$ cat src/rtl/led_pattern_pkg.sv
// Shared pattern codes, transition tables and LFSR taps for the LED pattern detector.
package led_pattern_pkg;

  typedef enum logic [2:0] {
    PAT_KNIGHT  = 3'd0,
    PAT_WALK    = 3'd1,
    PAT_EXPAND  = 3'd2,
    PAT_BLINK   = 3'd3,
    PAT_ALT     = 3'd4,
    PAT_MARQUEE = 3'd5,
    PAT_SPARKLE = 3'd6,
    PAT_OFF     = 3'd7
  } pat_e;

  typedef enum logic [1:0] {
    ST_EMPTY  = 2'd0,
    ST_HUNT   = 2'd1,
    ST_LOCKED = 2'd2
  } det_state_e;

  // Knight sweep order; index 0 is the outermost frame.
  localparam logic [3:0][7:0] KNIGHT_TBL = {8'h18, 8'h24, 8'h42, 8'h81};

  localparam logic [7:0] WALK_BASE = 8'h03;
  localparam int         WALK_MAX  = 6;

  // Legal expand transitions as {prev, cur}.
  localparam logic [7:0][15:0] EXPAND_TBL = {
    16'h0018, 16'h1800, 16'h3C18, 16'h7E3C,
    16'hFF7E, 16'h7EFF, 16'h3C7E, 16'h183C
  };

  // Sparkle feedback taps: bits 7, 5, 4, 3.
  localparam logic [7:0] LFSR_TAPS = 8'b1011_1000;

  function automatic logic [2:0] onehot_idx(input logic [7:0] v);
    logic [2:0] idx;
    idx = '0;
    for (int i = 0; i < 8; i++)
      if (v[i]) idx = 3'(i);
    return idx;
  endfunction

endpackage

$ cat src/rtl/led_transition_classifier.sv
// Combinational legality mask of one (prev, cur) frame pair, one bit per pattern code.
module led_transition_classifier
  import led_pattern_pkg::*;
(
  input  logic [7:0] prev,
  input  logic [7:0] cur,
  output logic [7:0] legal
);

  logic [7:0] rotl;
  logic [7:0] lfsr_nxt;
  logic       rot_ok;

  assign rotl     = {prev[6:0], prev[7]};
  assign lfsr_nxt = {prev[6:0], ^(prev & LFSR_TAPS)};
  // Rotating AA/55 looks exactly like alternation, and 00/FF rotate onto themselves,
  // so those frames carry no marquee evidence.
  assign rot_ok   = (prev != 8'h00) && (prev != 8'hFF) && (prev != 8'hAA) && (prev != 8'h55);

  always_comb begin
    legal = '0;
    for (int i = 0; i < 3; i++)
      if ((prev == KNIGHT_TBL[i]   && cur == KNIGHT_TBL[i+1]) ||
          (prev == KNIGHT_TBL[i+1] && cur == KNIGHT_TBL[i]))
        legal[PAT_KNIGHT] = 1'b1;
    for (int j = 0; j < WALK_MAX; j++)
      if ((prev == (WALK_BASE << j)     && cur == (WALK_BASE << (j + 1))) ||
          (prev == (WALK_BASE << (j + 1)) && cur == (WALK_BASE << j)))
        legal[PAT_WALK] = 1'b1;
    for (int k = 0; k < 8; k++)
      if ({prev, cur} == EXPAND_TBL[k])
        legal[PAT_EXPAND] = 1'b1;
    legal[PAT_BLINK]   = (prev == 8'h00 && cur == 8'hFF) || (prev == 8'hFF && cur == 8'h00);
    legal[PAT_ALT]     = (prev == 8'hAA && cur == 8'h55) || (prev == 8'h55 && cur == 8'hAA);
    legal[PAT_MARQUEE] = rot_ok && (cur == rotl);
    legal[PAT_SPARKLE] = (prev != 8'h00) && (cur == lfsr_nxt);
    legal[PAT_OFF]     = (prev == 8'h00) && (cur == 8'h00);
  end

endmodule

$ cat src/rtl/led_pattern_detector.sv
// Narrows the set of patterns consistent with successive LED frames and locks once one remains.
module led_pattern_detector
  import led_pattern_pkg::*;
#(
  parameter int LOCK_N = 4
) (
  input  logic       clk,
  input  logic       rst_n,
  input  logic       sample_en,
  input  logic [7:0] led_in,
  input  logic       clear,
  output logic [2:0] pat_id,
  output logic       pat_locked,
  output logic       err
);

  localparam logic [2:0] LOCK_CNT = 3'(LOCK_N);

  det_state_e state_q, state_d;
  logic [7:0] prev_q, prev_d;
  logic [7:0] cand_q, cand_d;
  logic [2:0] cnt_q, cnt_d;
  logic [2:0] pat_id_q, pat_id_d;
  logic       pat_locked_q, pat_locked_d;
  logic       err_q, err_d;

  logic [7:0] legal;
  logic [7:0] hit;
  logic       neutral;
  logic       one_hot;

  led_transition_classifier u_cls (
    .prev  (prev_q),
    .cur   (led_in),
    .legal (legal)
  );

  assign neutral = (led_in == prev_q) && (led_in != 8'h00);
  assign hit     = cand_q & legal;
  assign one_hot = (cand_d != 8'h00) && ((cand_d & (cand_d - 8'd1)) == 8'h00);

  always_comb begin
    state_d = state_q;
    prev_d  = prev_q;
    cand_d  = cand_q;
    cnt_d   = cnt_q;
    err_d   = 1'b0;
    if (clear) begin
      state_d = ST_EMPTY;
      cand_d  = 8'hFF;
      cnt_d   = '0;
    end else if (sample_en) begin
      prev_d = led_in;
      case (state_q)
        ST_EMPTY: begin
          state_d = ST_HUNT;
          cand_d  = 8'hFF;
          cnt_d   = '0;
        end
        ST_HUNT: if (!neutral) begin
          if (hit != 8'h00) begin
            cand_d = hit;
            cnt_d  = (cnt_q >= LOCK_CNT) ? LOCK_CNT : cnt_q + 3'd1;
          end else begin
            cand_d = legal;
            cnt_d  = (legal != 8'h00) ? 3'd1 : 3'd0;
          end
          if (one_hot && cnt_d >= LOCK_CNT) state_d = ST_LOCKED;
        end
        ST_LOCKED: if (!neutral && !legal[pat_id_q]) begin
          err_d   = 1'b1;
          state_d = ST_HUNT;
          cand_d  = legal;
          cnt_d   = (legal != 8'h00) ? 3'd1 : 3'd0;
        end
        default: state_d = ST_EMPTY;
      endcase
    end
    pat_locked_d = (state_d == ST_LOCKED);
    pat_id_d     = pat_locked_d ? onehot_idx(cand_d) : PAT_OFF;
  end

  always_ff @(posedge clk or negedge rst_n) begin
    if (!rst_n) begin
      state_q      <= ST_EMPTY;
      prev_q       <= 8'h00;
      cand_q       <= 8'hFF;
      cnt_q        <= '0;
      pat_id_q     <= PAT_OFF;
      pat_locked_q <= 1'b0;
      err_q        <= 1'b0;
    end else begin
      state_q      <= state_d;
      prev_q       <= prev_d;
      cand_q       <= cand_d;
      cnt_q        <= cnt_d;
      pat_id_q     <= pat_id_d;
      pat_locked_q <= pat_locked_d;
      err_q        <= err_d;
    end
  end

  assign pat_id     = pat_id_q;
  assign pat_locked = pat_locked_q;
  assign err        = err_q;

endmodule

$ cat config.mk
export PLATFORM = asap7
export DESIGN_NAME = led_pattern_detector
export DESIGN_NICKNAME = d
export VERILOG_FILES = /design/src/rtl/led_pattern_pkg.sv /design/src/rtl/led_transition_classifier.sv /design/src/rtl/led_pattern_detector.sv
export SDC_FILE = /design/constraint.sdc
export NUM_CORES = 1
export LEC_CHECK = 0
export ABC_CLOCK_PERIOD_IN_PS = 615
export BUFFER_PORTS_ARGS = -buffer_cell BUFx4_ASAP7_75t_R
export CAP_MARGIN = 20
export CORE_ASPECT_RATIO = 1.2
export CORE_MARGIN = 1
export CORE_UTILIZATION = 40
export CORNER = TC
export DETAILED_ROUTE_END_ITERATION = 7
export RECOVER_POWER = 50
export SLEW_MARGIN = 5
export SYNTH_ARGS = -nofsm -noshare
export SYNTH_HDL_FRONTEND = slang
export SYNTH_SLANG_ARGS = --single-unit
$ cat constraint.sdc
# times in ps, capacitances in fF
create_clock -name clk -period 615 [get_ports clk]
set_input_delay 61.5 -clock clk [delete_from_list [all_inputs] [get_ports clk]]
set_output_delay 61.5 -clock clk [all_outputs]
set_load 0.5 [all_outputs]
==> results of run 1 <==
[worst paths after layout]
kind / startpoint / endpoint / slack (ps) / cells after the start
setup / recovery: prev_q[4] / state_q[0] / 36 / 13
hold / removal: rst_n / cnt_q[2] / 20 / 1
setup reg to reg: prev_q[4] / state_q[0] / 36 / 13
hold reg to reg: cnt_q[2] / cnt_q[2] / 67 / 1
max in group asynchronous: rst_n / pat_id[0] / 530 / 1
min in group clk: led_in[6] / prev_q[6] / 36 / 2
[flip-flops by register name, summed over array words and instances (netlist names)]
register    cells
cnt_q           3
cand_q          8
pat_locked      1
pat_id          3
prev_q          8
err             1
state_q         2
[area by class of cell]
type	count	area, µm²
Inverter	45	1.968
Timing Repair Buffer	27	2.537
Clock buffer	3	0.3062
Multi-Input combinational cell	289	32.18
Fill cell	634	64.17
Tap cell	86	2.508
Clock inverter	1	0.07290
Sequential cell	26	9.856
Tie cell	26	1.137
[cell families (layout without fill, tap and decap cells)]
logic type,count (synthesis),count (layout),share of synthesized area [%]
AO/OA/AOI/OAI,115,115,30.05
XOR/XNOR,19,19,6.461
adder cells (fa/ha/maj),1,1,0.2782
buffers and inverters,73,76,10.79
flip-flops,26,26,20.90
other,1,26,0.09274
AND/OR/NAND/NOR,154,154,31.44
[worst reg2reg max path, delay by kind of cell, from the launching register on]
kind             cells  stage delay (ps)
AND/OR/NAND/NOR      7              279
flip-flops           1               94
AO/OA/AOI/OAI        6              207
[layer usage]
metal  up-vias  track usage, %
M2        2106           17.53
M7           -               0
M1        1459               -
M4          28           1.239
M5           0           1.608
M6           0               0
M3         215           19.69
[metrics by stage]
stage / hold WS [ps] / instance area (µm²)
2_1_floorplan: 34.83 / 48.26
3_3_place_gp: 67.11 / 50.24
3_5_place_dp: 67.62 / 50.24
4_1_cts: 12.20 / 50.62
5_1_grt: 23.99 / 50.56
6_report: 20.12 / 50.56
[placed cells by master (no fill, tap or decap), types with 4 or more instances in the layout]
cell type,count
OA33x2,4
AND5x1,7
AO221x1,8
OAI21x1,8
AOI211x1,6
OA21x2,15
OA211x2,11
AO21x1,35
OR4x1,12
DFFASRHQNx1,26
AND4x2,6
OR5x1,4
AO211x2,5
AOI21x1,4
BUFx3,11
OR3x1,12
NAND2x1,13
OR2x2,9
AND2x2,30
AND3x1,19
AND4x1,11
TIEHIx1,26
AO32x1,4
NOR2x1,19
XOR2x2,16
OR4x2,7
BUFx4,17
INVx1,45
[power breakdown]
part,switching [µW],internal (µW)
clock network,17.6,9.65
registers,5.72,42.2
logic,32.0,27.8
==> metrics.yaml, run 1 <==
slew_headroom_pct: 57.81
dp_hpwl_um: 916.1
crit_family: "simple AND/OR/NAND/NOR gates"
cts_resized: 0
first_pass_iters: 3
io_pins: 17
hold_violations: 0
required_ps: 671
die_h_um: 13.89
dp.cells: 499
die-area_um2: 165.5
yosysWarnings: 1
cts_hold_buffers: 0
drt_iter0_drc: 142
grt_pass1_vias: 3427
final_cells: 503
ir_drop_uv: 1049
setup_ws_ps: 35.73
synth_area_um2: 47.17
cp.arrival_ps: 636
core.rowCount: 43
clockBufferDepth: 2
fin_util_pct: 44.07
synth_cell_types: 47
critPathKind: "flop to flop"
async_flop_share_pct: 100.0
area_growth_pct: 7.203
synth.most_common_cell: "INVx1"
max_freq_mhz: 1726
overflow: 0
total_leakage_power_uw: 0.04082
numCtsBuffers: 3
dp_slack_ps: 30.44
cts-root-buf: "BUFx4"
min_period_ps: 579.3
antenna_cells: 0
hold_path.class: "primary input to asynchronous set/reset pin"
yosysTopAreaCellShare_pct: 20.90
vias: 3808
power_uw: 134.9
clk_pin_slew_ps: 31
place_congestion: 0.5890
fin_crit_sh_pct: 94.19
crit_path_start_kind: "flop"
power_density_nw_per_um2: 2669
end_kind: "flop"
drc: 0
wl_m3_um: 648
drt-m2-wl_um: 392
viasPerCell: 7.571
max-cap-violations: 0
finalSetupViolCount: 0
cts_tree: "done"
synthTopCellsByCount: "INVx1, AO21x1, AND2x2"
max_stage_delay_ps: 94
initial_core_util_pct: 41.11
io_buffers: 16
clk_latency_ps: 57
ant_nets: 0
status: "finished clean"
synth_top_cell_by_area: "DFFASRHQNx1"
timing.critical_path.buf_inv: 0
final-max-slew-violation-count: 0
maxUsedRoutingLayer: "M5"
slowest_stage: "DFFASRHQNx1"
tightest_slew_ps: 135.0
clock-sinks: 26
avgSynthCellArea_um2: 0.1212
wl_per_cell_um: 2.260
htree_levels: 1
timing.setup.tns_ps: 0
rsz0062_at_grt: "false"
grt_pass1_wl_um: 1765
worstPathMaxFanout: 8
synthCells: 389
synth_ff_type: "DFFASRHQNx1"
ys_seq_area_share_pct: 20.90
coreArea_um2: 114.7
cts_setup_buffers: 0
skew_ps: 3.730
die-width_um: 11.91
ys_top_cells_by_area: "DFFASRHQNx1, AO21x1, AND2x2"
worstPathCellList: "OR4x2 > OR5x1 > AND2x2 > AND4x2 > AO22x2 > AO21x2 > OA211x2 > OR3x1 > AO221x1 > OR3x1 > OA21x2 > OR4x1 > OA211x2"
wl_um: 1137
grt_max_degree: 27
fin_nets: 430
drive_gt1_share_pct: 35.97
track_usage_pct: 8.400
yosys_register_bits: 26
m4WireLength_um: 71
Power figures use the tool's default switching activity.
==> run 2: changes to the inputs <==
--- a/config.mk
+++ b/config.mk
@@ -10,9 +10,10 @@
 export CAP_MARGIN = 20
 export CORE_ASPECT_RATIO = 1.2
 export CORE_MARGIN = 1
-export CORE_UTILIZATION = 40
+export CORE_UTILIZATION = 55
 export CORNER = TC
 export DETAILED_ROUTE_END_ITERATION = 7
+export PLACE_DENSITY = 0.75
 export RECOVER_POWER = 50
 export SLEW_MARGIN = 5
 export SYNTH_ARGS = -nofsm -noshare
==> run 2 against run 1 <==
Routed wire length down 8.0%. Clock power fell by 17%. Global-route usage up 1.5 points. Combinational power is 3% higher. Sequential power down 3%. First-iteration DRC count is 42% lower. Final cell count down 2.6%. Critical path depth unchanged. Critical path type unchanged.
==> metrics.yaml, run 2 (same netlist as run 1, synthesis figures left out) <==
status: "finished clean"  # unchanged
clock-sinks: 26  # unchanged
drt_iter0_drc: 83  # was 142
max_stage_delay_ps: 97  # was 94 ps
area_growth_pct: 6.214  # was 7.203%
finalSetupViolCount: 0  # unchanged
clk_pin_slew_ps: 49  # was 31 ps
dp_hpwl_um: 848.2  # was 916.1 µm
largest_registers: "cand_q: 8 flops, prev_q: 8 flops"  # unchanged
worstPathMaxFanout: 8  # unchanged
wl_per_cell_um: 2.135  # was 2.260 µm
grt_max_degree: 27  # unchanged
track_usage_pct: 9.887  # was 8.400%
antenna_cells: 0  # unchanged
cts_setup_buffers: 0  # unchanged
numCtsBuffers: 3  # unchanged
core.rowCount: 37  # was 43
skew_ps: 5.395  # was 3.730 ps
drt-m2-wl_um: 343  # was 392 µm
power_uw: 130.7  # was 134.9 µW
ant_nets: 0  # unchanged
place_congestion: 0.6005  # was 0.5890
io_buffers: 16  # unchanged
crit_family: "simple AND/OR/NAND/NOR gates"  # unchanged
clockBufferDepth: 2  # unchanged
vias: 3788  # was 3808
required_ps: 672  # was 671 ps
fin_crit_sh_pct: 94.81  # was 94.19%
die_h_um: 12.14  # was 13.89 µm
grt_pass1_vias: 3353  # was 3427
hold_path.class: "primary input to asynchronous set/reset pin"  # unchanged
final_cell_mix: "INVx1, AO21x1, AND2x2, DFFASRHQNx1, TIEHIx1"  # unchanged
tightest_slew_ps: 150.7  # was 135.0 ps
viasPerCell: 7.731  # was 7.571
power_density_nw_per_um2: 2609  # was 2669 nW/µm²
initial_core_util_pct: 56.05  # was 41.11%
hold_violations: 0  # unchanged
grt_pass1_wl_um: 1641  # was 1765 µm
clk_latency_ps: 53  # was 57 ps
total_leakage_power_uw: 0.04048  # was 0.04082 µW
cts_hold_buffers: 0  # unchanged
overflow: 0  # unchanged
cts-root-buf: "BUFx2"  # was BUFx4
timing.critical_path.buf_inv: 0  # unchanged
min_period_ps: 583.1  # was 579.3 ps
wl_m3_um: 601  # was 648 µm
wl_um: 1046  # was 1137 µm
cts_tree: "done"  # unchanged
critPathKind: "flop to flop"  # unchanged
slowest_stage: "DFFASRHQNx1"  # unchanged
drive_gt1_share_pct: 35.82  # was 35.97%
drc: 0  # unchanged
crit_path_start_kind: "flop"  # unchanged
fill_cells: 486  # was 634
worstPathCellList: "OR4x2 > OR5x1 > OAI22x1 > AND2x2 > AOI211x1 > OA211x2 > AO221x1 > OR3x1 > AO221x1 > OR3x1 > OA21x2 > OR4x1 > OA211x2"  # was OR4x2 > OR5x1 > AND2x2 > AND4x2 > AO22x2 > AO21x2 > OA211x2 > OR3x1 > AO221x1 > OR3x1 > OA21x2 > OR4x1 > OA211x2
final_common_cell: "INVx1"  # unchanged
ir_drop_uv: 935.6  # was 1049 µV
cts_resized: 0  # unchanged
coreArea_um2: 84.16  # was 114.7 µm²
max_freq_mhz: 1715  # was 1726 MHz
rsz0062_at_grt: "false"  # unchanged
htree_levels: 1  # unchanged
cp.arrival_ps: 640  # was 636 ps
m4WireLength_um: 79  # was 71 µm
final-max-slew-violation-count: 0  # unchanged
first_pass_iters: 4  # was 3
timing.setup.tns_ps: 0  # unchanged
die-width_um: 10.45  # was 11.91 µm
slew_headroom_pct: 52.90  # was 57.81%
die-area_um2: 126.9  # was 165.5 µm²
max-cap-violations: 0  # unchanged
fin_nets: 429  # was 430
io_pins: 17  # unchanged
end_kind: "flop"  # unchanged
==> run 2: metal layers <==
metal  global-route usage, %  part of all wire (%)
M7                         0                     0
M4                     1.173                   7.6
M5                     1.689                   2.1
M6                         0                     0
M2                     20.03                    33
M3                     24.24                    57
==> run 2: layout make-up <==
cell class	instances	area [µm²]	area share (%)
clock buffers	3	0.2187	0.4366
clock inverters	1	0.07290	0.1455
inverters	45	1.968	3.929
multi-input cells	289	32.18	64.23
flip-flops and latches	26	9.856	19.67
well taps	74	2.158	4.307
tie cells	26	1.137	2.270
repair buffers	26	2.508	5.006
==> run 2: through the flow <==
stage          instances  hold slack, ps  util, %  instance area, µm²  setup slack (ps)
2_1_floorplan        414           34.83        -               48.26             63.40
3_5_place_dp         486           67.81    59.25               49.86             30.16
4_1_cts              490           10.19    59.60               50.16             34.67
3_3_place_gp         486           66.60    59.25               49.86             36.25
6_report             490           19.35    59.53               50.10             31.95
5_1_grt              490           21.51    59.53               50.10             17.95
==> run 2: final timing paths <==
kind	startpoint	end	slack, ps	depth (start not counted)
max	prev_q[4]	state_q[0]	32	13
min	rst_n	cnt_q[2]	19	1
max reg2reg	prev_q[4]	state_q[0]	32	13
min reg2reg	cnt_q[2]	cnt_q[2]	66	1
max in group asynchronous	rst_n	pat_id[0]	529	1
min in group clk	led_in[6]	prev_q[6]	35	2
==> run 2: worst register-to-register path: cells and delay by family (launching register included) <==
family / cells / stage delay, ps
AND/OR/NAND/NOR: 6 / 256
AO/OA/AOI/OAI: 7 / 234
flip-flops: 1 / 97
==> run 2: report_power, final <==
part	switching [µW]	internal, µW
registers	4.53	42.0
clock network	16.9	5.82
logic	33.1	28.3
